===== config.mk =====
export PLATFORM = asap7
export DESIGN_NAME = switch_input_debounce
export DESIGN_NICKNAME = d
export VERILOG_FILES = /design/src/rtl/switch_input_debounce.sv
export SDC_FILE = /design/constraint.sdc
export NUM_CORES = 1
export LEC_CHECK = 0
export ABC_AREA = 1
export ABC_CLOCK_PERIOD_IN_PS = 461
export BUFFER_PORTS_ARGS = -buffer_cell BUFx2_ASAP7_75t_R
export CORE_MARGIN = 1.5
export CORE_UTILIZATION = 68
export CORNER = BC
export CTS_BUF_LIST = BUFx16f_ASAP7_75t_R
export DETAILED_ROUTE_END_ITERATION = 8
export PLACE_DENSITY = 0.95
export SYNTH_ARGS = -nofsm -noshare
export SYNTH_HDL_FRONTEND = slang
export SYNTH_SLANG_ARGS = --single-unit

===== constraint.sdc =====
# times in ps, capacitances in fF
create_clock -name clk -period 461 [get_ports clk]
set_input_delay 69.15 -clock clk [delete_from_list [all_inputs] [get_ports clk]]
set_output_delay 69.15 -clock clk [all_outputs]
set_load 3 [all_outputs]

===== src/rtl/switch_input_debounce.sv =====
// Two-flop synchroniser plus per-channel debounce for the board slide switches.
// Publishes clean levels and one-cycle rise/fall pulses once the power-up state is captured.
module switch_input_debounce #(
  parameter int WIDTH           = 8,
  parameter int DEBOUNCE_CYCLES = 1000000,
  parameter int CNT_W           = $clog2(DEBOUNCE_CYCLES)
) (
  input  logic             clk,
  input  logic             rst_n,
  input  logic [WIDTH-1:0] sw_raw,
  output logic [WIDTH-1:0] sw_stable,
  output logic [WIDTH-1:0] sw_rise,
  output logic [WIDTH-1:0] sw_fall,
  output logic             sw_changed,
  output logic             ready
);

  localparam int INIT_W = $clog2(DEBOUNCE_CYCLES + 2);
  localparam logic [CNT_W-1:0]  CNT_MAX   = CNT_W'(DEBOUNCE_CYCLES - 1);
  localparam logic [INIT_W-1:0] INIT_LAST = INIT_W'(DEBOUNCE_CYCLES + 1);

  typedef enum logic {ST_INIT, ST_RUN} state_t;

  state_t state_q, state_d;

  logic [WIDTH-1:0]            s1_q, s2_q;
  logic [WIDTH-1:0]            stable_q, stable_d;
  logic [WIDTH-1:0]            rise_q, rise_d;
  logic [WIDTH-1:0]            fall_q, fall_d;
  logic                        changed_q, changed_d;
  logic [WIDTH-1:0][CNT_W-1:0] cnt_q, cnt_d;
  logic [INIT_W-1:0]           init_cnt_q, init_cnt_d;

  always_ff @(posedge clk or negedge rst_n) begin
    if (!rst_n) begin
      state_q    <= ST_INIT;
      s1_q       <= '0;
      s2_q       <= '0;
      stable_q   <= '0;
      rise_q     <= '0;
      fall_q     <= '0;
      changed_q  <= '0;
      cnt_q      <= '0;
      init_cnt_q <= '0;
    end else begin
      state_q    <= state_d;
      s1_q       <= sw_raw;
      s2_q       <= s1_q;
      stable_q   <= stable_d;
      rise_q     <= rise_d;
      fall_q     <= fall_d;
      changed_q  <= changed_d;
      cnt_q      <= cnt_d;
      init_cnt_q <= init_cnt_d;
    end
  end

  always_comb begin
    state_d = state_q;
    if (state_q == ST_INIT && init_cnt_q == INIT_LAST) begin
      state_d = ST_RUN;
    end
  end

  // INIT tracks the synchronised pins directly so the power-up positions never pulse.
  always_comb begin
    stable_d   = stable_q;
    rise_d     = '0;
    fall_d     = '0;
    cnt_d      = cnt_q;
    init_cnt_d = init_cnt_q;
    if (state_q == ST_INIT) begin
      stable_d = s2_q;
      cnt_d    = '0;
      if (init_cnt_q != INIT_LAST) begin
        init_cnt_d = init_cnt_q + INIT_W'(1);
      end
    end else begin
      for (int i = 0; i < WIDTH; i++) begin
        if (s2_q[i] == stable_q[i]) begin
          cnt_d[i] = '0;
        end else if (cnt_q[i] != CNT_MAX) begin
          cnt_d[i] = cnt_q[i] + CNT_W'(1);
        end else begin
          stable_d[i] = s2_q[i];
          cnt_d[i]    = '0;
          rise_d[i]   = s2_q[i];
          fall_d[i]   = ~s2_q[i];
        end
      end
    end
    changed_d = |(rise_d | fall_d);
  end

  always_comb begin
    ready      = (state_q == ST_RUN);
    sw_stable  = stable_q;
    sw_rise    = rise_q;
    sw_fall    = fall_q;
    sw_changed = changed_q;
  end

endmodule


### Yosys cells after proc, flatten, opt, wreduce, memory -nomap -nowiden

Index checks and enable logic that the tools add are counted.

* bits in registers: 222
* bits of input ports: 10
* output and inout bits: 26
* word-level logic and storage cells: 155

* add/sub/neg operators: 9
* eq/ne operators: 34
* multiplexer cells: 68
* bitwise operators: 10
* reductions and logical operators: 11

Operator list (count)
* 2-to-1 mux 20 bit: 16
* adder 20 x 1 -> 20 bit (second input constant): 9
* inequality test 20 bit (second input constant): 9
* 2-to-1 mux 160 bit: 1
* 2-to-1 mux 1 bit: 48
* inequality test 2 bit (second input constant): 16
* 2-to-1 mux 8 bit: 3
* == test 20 bit (second input constant): 1
* AND reduction 2 bit: 9
* NOT 1 bit: 9
* == test 1 bit: 8
* bitwise OR 8 bit: 1
* OR reduction 8 bit: 1
* logical AND 1 bit: 1

### Depth between registers and ports, before layout

Gate-level depths: netlist of run 1.

* depth after elaboration: 6
* depth in mapped cells: 11
* gate-level depth less buffers: 11

### Worst setup path after synthesis of run 1

No wires, ideal clock.

* path kind: flip-flop to flip-flop
* from: register cnt_q[20] (netlist bit)
* to: register cnt_q[36] (netlist bit)
* library setup time: 14.9 ps
* arrival: 197.2 ps
* data required time: 446.1 ps
* path slack: 248.9 ps
* stages on the path, launching flop included: 11
* buffers on the path: 0
* period minus slack after synthesis: 212.1 ps
* cells stage by stage: DFFASRHQNx1 -> NOR2x2 -> NAND2x2 -> NOR2x2 -> NAND2x2 -> NOR3x2 -> NAND3x2 -> NOR2x2 -> NAND2x1 -> INVx1 -> NOR2x2

RTL lines
* from (decl): RTL line 31 `logic [WIDTH-1:0][CNT_W-1:0] cnt_q, cnt_d;`
* from (signal assigned): RTL line 53 `cnt_q <= cnt_d;`

### Final worst setup path of run 1

* from: register state_q (netlist: ready)
* to: output port ready

RTL lines
* from (decl): RTL line 24 `state_t state_q, state_d;`
* from (signal assigned): RTL line 46 `state_q <= state_d;`
* to (decl): RTL line 15 `output logic ready`

No word-level cell between the ends.

==> results.yml, run 1 <==
setup_path:
  cp.required_ps: 392
  r2r_end: "init_cnt_q[8]"
  worstSetupPathType: "reg -> out"
  reg2regPathDepth: 4
  end_kind: "output pin"
  cp_max_fo: 16
  cp-start-kind: "flop"
  cp-endpoint: "ready"
  r2r_slack_ps: 144
  r2r-start: "ready"
  cp.arrival_ps: 257
  setup.worst_path.start: "ready"
route:
  drc_errors: 0
  wire_per_inst_um: 1.662
  dr_wl_m3_mm: 1.508
  first_pass_iters: 4
  drtIter0Drc: 210
  ant_nets: 0
  wl_mm: 2.737
  m2Wirelength_um: 924
  vias: 10730
  wl_m4_um: 264
  viasPerCell: 6.514
placement:
  gp_congestion: 0.5490
  portBuffers: 35
  place_hpwl_mm: 2.072
finish:
  num-fill-cells: 1122
  drive_gt1_share_pct: 16.22
  final_nets: 1533
  area_growth_syn_to_layout_pct: 10.71
  antennaDiodeCount: 0
sta:
  post-route-period-util_pct: 70.84
  finalSetupTns_ps: 0
  fin_worst_skew_ps: 6.468
  worst_slew_margin_rel_pct: 3.467
  drv_slew: 0
  rsz0062_at_grt: "false"
  max_clock_freq_ghz: 3.062
  hold_ws_ps: 13.34
  max_slew.worst_pin.slew_ps: 308.9
  setup_viol_count_final: 0
  period_minus_slack_ps: 326.6
  hold_violations: 0
floorplanning:
  die_w_um: 19.16
  chipHeight_um: 19.16
  core_um2: 257.2
  pin_count: 36
  start_util_pct: 69.08
  die-area_um2: 367.3
  rows: 59
clock_network:
  cts_root_buffer: "BUFx16f"
  clk_pin_slew_ps: 16
  ctsResizeCount: 0
  clock_latency_ps: 55
  cts.sinks: 222
  cts_setup_buffers: 0
  hold_buffers: 0
  h-tree-depth: 1
  cts_tree: "built"
  cts.path.max_buffers: 3
  cts_buffers: 13
global_route:
  grt_pass1_vias: 10420
  grt_max_degree: 104
  grt-ovfl-total: 0
  track_usage_pct: 9.149
  grt_pass1_wl_mm: 4.651
pwr:
  power_density_mw_per_mm2: 5082
  leakage_nw: 86.64
  vdd_ir_drop_max_uv: 4809
synthesis:
  ys.flop_type: "DFFASRHQNx1"
  synthXorXnorAreaFrac_pct: 2.265
  synth_top_cell_by_area: "DFFASRHQNx1"
  synth.yosys.seq_area_share_pct: 47.36
  ys_top_cells_by_area: "DFFASRHQNx1 (47%), NAND2x1 (9.2%), NOR2x1 (8.7%)"
  syn-cell-area_um2: 177.7
  syn_area_per_cell_um2: 0.1406
  synth_seq_cells: 222
  ys_top_cells_by_count: "DFFASRHQNx1 (222), INVx1 (208), NAND2x1 (186), NOR2x1 (177), AND3x1 (127)"
  yosys_warnings: 1
  synth_comb_area_leader: "simple AND/OR/NAND/NOR gates"
  synth_simple_gate_area_share_pct: 37.37
  async_flop_share_pct: 100.0
  synthAdderAreaFrac_pct: 0
  yosysMostFrequentCell: "DFFASRHQNx1"
  ys_types: 39
  syn_inst: 1264
  synth_compound_area_share_pct: 6.294
  synth_top_area_share_pct: 47.36
status:
  status: "completed"
hold_path:
  min_path_type: "in -> reg"
  hold_path_depth: 1
job:
  drv_cap: 0
[cell families (layout without fill, tap and decap cells)]
logic type                after synthesis  count (layout)
and+or+nand+nor                       670             670
buffers and inverters                 237             281
DFF                                   222             222
AOI/OAI and AO/OA                     109             109
xor gates and xnor gates               25              25
other                                   1             222
[critical path: stages, from the launching register on]
cell	delay [ps]
DFFASRHQNx1	98
INVx2	71
BUFx2	30
[sequential cells by signal (all words and copies together), names as in the netlist]
register    count
sw_rise         8
s2_q            8
init_cnt_q     20
ready           1
sw_changed      1
sw_stable       8
s1_q            8
cnt_q         160
sw_fall         8
[worst min-delay path by stage]
stage,from,endpoint,slack [ps]
floorplan,s1_q[0],s2_q[0],31
global placement,s1_q[7],s2_q[7],31
detailed placement,s1_q[4],s2_q[4],31
CTS,sw_raw[3],s1_q[3],12
global route,sw_raw[4],s1_q[4],11
finish,sw_raw[3],s1_q[3],13
[final cells by class]
class / instances / area [um2] / share of cell area (%)
Sequential cell: 222 / 84.16 / 42.78
Multi-Input combinational cell: 804 / 81.60 / 41.48
Inverter: 222 / 10.00 / 5.085
Tie cell: 222 / 9.710 / 4.936
Clock buffer: 13 / 4.170 / 2.120
Tap cell: 118 / 3.441 / 1.749
Timing Repair Buffer: 38 / 2.960 / 1.505
Clock inverter: 8 / 0.6707 / 0.3409
[metrics by stage]
step	total power, mW	worst slack [ps]	cell area, um2	instances	util, %
final	0.9998	134.4	196.7	1647	76.48
after global routing	1.024	122.9	196.7	1647	76.48
after CTS	1.001	134.0	196.7	1647	76.48
after detailed placement	0.4814	153.4	191.9	1626	74.60
after global placement	0.4805	159.2	191.9	1626	74.60
after floorplan	0.4604	248.9	187.4	1485	-
[where the power goes]
part           total, mW  internal [mW]  switching [mW]  leakage (nW)
Clock              0.528          0.269           0.259          4.73
Combinational     0.0508        0.00992          0.0408          59.3
Sequential         0.421          0.416         0.00460          22.6
Total               1.00          0.695           0.304          86.6
[layer usage]
layer / GRT usage [%] / vias up / part of all wire (%)
M6: 0 / 0 / 0
M4: 1.866 / 43 / 9.6
M7: 0 / - / 0
M3: 20.72 / 553 / 55
M2: 20.59 / 5949 / 34
M1: - / 4183 / -
M5: 1.146 / 0 / 1.4
[cells in the final DEF (no fill, tap or decap), types with 13 or more instances in the layout]
master | synthesis | final
AND3x1 | 127 | 127
NAND2x1 | 186 | 186
NOR2x2 | 22 | 22
NAND2x2 | 14 | 14
NOR3x1 | 17 | 17
AOI21x1 | 22 | 22
TIEHIx1 | 1 | 222
AND2x2 | 59 | 59
OAI21x1 | 17 | 17
NAND3x1 | 16 | 16
NOR2x1 | 177 | 177
OA21x2 | 25 | 25
BUFx2 | 1 | 34
DFFASRHQNx1 | 222 | 222
BUFx16f | 0 | 13
INVx1 | 208 | 208
XOR2x2 | 17 | 17
AO21x1 | 43 | 43
Power figures use the tool's default switching activity.
==> inputs of run 2 (changes only) <==
--- a/config.mk
+++ b/config.mk
@@ -6,14 +6,14 @@
 export NUM_CORES = 1
 export LEC_CHECK = 0
 export ABC_AREA = 1
-export ABC_CLOCK_PERIOD_IN_PS = 461
+export ABC_CLOCK_PERIOD_IN_PS = 280
 export BUFFER_PORTS_ARGS = -buffer_cell BUFx2_ASAP7_75t_R
 export CORE_MARGIN = 1.5
-export CORE_UTILIZATION = 68
+export CORE_UTILIZATION = 57
 export CORNER = BC
 export CTS_BUF_LIST = BUFx16f_ASAP7_75t_R
 export DETAILED_ROUTE_END_ITERATION = 8
-export PLACE_DENSITY = 0.95
+export PLACE_DENSITY = 0.86
 export SYNTH_ARGS = -nofsm -noshare
 export SYNTH_HDL_FRONTEND = slang
 export SYNTH_SLANG_ARGS = --single-unit
==> constraint.sdc (replaced) <==
# times in ps, capacitances in fF
create_clock -name clk -period 280 [get_ports clk]
set_input_delay 42 -clock clk [delete_from_list [all_inputs] [get_ports clk]]
set_output_delay 42 -clock clk [all_outputs]
set_load 3 [all_outputs]
==> results.yml, run 2 (synthesis results as in run 1) <==
status:
  status: "finished, violations left"
  violations: "negative hold slack"
sta:
  worst_slew_margin_rel_pct: 60.69
  max_clock_freq_ghz: 4.290
  finalWorstSetupSlack_ps: 46.90
  post-route-period-util_pct: 83.25
  drv_slew: 0
  rsz0062_at_grt: "false"
  fin_worst_skew_ps: 5.816
  max_slew.worst_pin.slew_ps: 125.8
  setup_viol_count_final: 0
  period_minus_slack_ps: 233.1
  hold_ws_ps: -0.2029
  finalSetupTns_ps: 0
  hold_violations: 1
setup_path:
  crit_chain: "NOR2x1 -> NAND2x2 -> NOR2x2 -> NAND3x2 -> NAND2x2 -> NOR2x2 -> INVx1 -> AO21x1 -> AOI21x1"
  cp.arrival_ps: 272
  r2r_slack_ps: 47
  cp_slowest_cell: "DFFASRHQNx1"
  slowest_delay_ps: 50
  r2r-start: "cnt_q[140]"
  reg2regPathDepth: 9
  cp_max_fo: 19
  end_kind: "flop"
  r2r_end: "cnt_q[153]"
  cp.required_ps: 318
  cp-start-kind: "flop"
  worstSetupPathType: "reg -> reg"
clock_network:
  cts.sinks: 222
  cts_tree: "built"
  clock_latency_ps: 54
  cts.path.max_buffers: 3
  clk_pin_slew_ps: 15
  cts_buffers: 13
  ctsResizeCount: 0
  cts_root_buffer: "BUFx16f"
  h-tree-depth: 1
global_route:
  m2_usage_pct: 17.04
  grt_pass1_wl_mm: 4.432
  use_m3_pct: 16.25
  grt_pass1_vias: 10110
  grt-ovfl-total: 0
  track_usage_pct: 7.349
  grt_max_degree: 50
  grt_use_m4_pct: 1.218
  grt.busiest_layer: "M2"
route:
  ant_nets: 0
  wl_m4_um: 197
  drtIter0Drc: 190
  drc_errors: 0
  first_pass_iters: 6
  m2Wirelength_um: 967
  dr_wl_m3_mm: 1.356
  wl_mm: 2.564
  vias: 10560
  viasPerCell: 6.299
  wire_per_inst_um: 1.529
placement:
  place_area_um2: 192.7
  dpl.cell_count: 1641
  gp_congestion: 0.5482
  pre_cts_slack_ps: 52.11
  place_hpwl_mm: 1.937
  portBuffers: 35
floorplanning:
  core_um2: 304.2
  chipHeight_um: 20.66
  start_util_pct: 58.41
  rows: 64
  pin_count: 36
  die-area_um2: 426.6
  die_w_um: 20.66
finish:
  layout_common_cells: "DFFASRHQNx1 (222), TIEHIx1 (222), INVx1 (211)"
  drive_gt1_share_pct: 17.11
  registers.top_by_ff_count: "cnt_q"
  instances_no_fill: 1677
  design_area_um2: 198.5
  area_growth_syn_to_layout_pct: 11.69
  largest_reg_flops: 160
  final_nets: 1554
  fin_util_pct: 65.24
  reg_top3: "cnt_q: 160 flops, init_cnt_q: 20 flops"
  antennaDiodeCount: 0
  num-fill-cells: 1423
job:
  drv_cap: 0
hold_path:
  min_path_type: "in -> async"
pwr:
  total_power_mw: 1.622
  power_density_mw_per_mm2: 8174
  leakage_nw: 87.70
  vdd_ir_drop_max_uv: 5628
==> run 2: cell types whose count changed in the layout (fill, tap and decap cells not counted), sizes merged <==
cell | previous run | this run
INV | 230 | 229
BUF | 51 | 72
==> run 2: worst max path at each step <==
stage	start	end	slack [ps]	cells after the start
2_1_floorplan	cnt_q[20]	cnt_q[36]	68	10
3_3_place_gp	cnt_q[66]	cnt_q[78]	55	10
3_5_place_dp	cnt_q[66]	cnt_q[78]	52	10
4_1_cts	cnt_q[140]	cnt_q[153]	49	9
5_1_grt	cnt_q[140]	cnt_q[153]	38	9
6_report	cnt_q[140]	cnt_q[153]	47	9
==> run 2: power by group <==
part	total [mW]	internal (mW)	switching, mW
registers	0.692	0.686	0.00682
clock network	0.841	0.434	0.407
logic	0.0886	0.0212	0.0673
total	1.62	1.14	0.481
==> run 2: routing by layer <==
metal,share of wire [%],vias up
M1,-,4223
M2,38,5851
M3,53,457
M4,7.7,33
M5,1.7,0
M6,0,0
M7,0,-
==> run 2: what timing repair did <==
action | CTS | global route
setup buffers | 0 | 0
endpoints found under the hold margin | 8 | 0
hold buffers | 16 | 0
==> run 2: critical path: cells and delay by family, from the launching register on <==
| kind | cells | cell delay (ps) |
|---|---|---|
| AO/OA/AOI/OAI | 2 | 30 |
| AND/OR/NAND/NOR | 6 | 113 |
| buffers and inverters | 1 | 17 |
| flip-flops | 1 | 50 |
==> run 2: final cells by class <==
cell class                 instances  area [um2]  share of cell area [%]
sequential                       222       84.16                   42.40
multi-input combinational        804       81.60                   41.12
inverter                         222       10.00                   5.040
tie                              222       9.710                   4.893
timing repair buffer              59       4.680                   2.358
clock buffer                      13       4.170                   2.101
tap                              128       3.732                   1.881
clock inverter                     7      0.4082                  0.2057
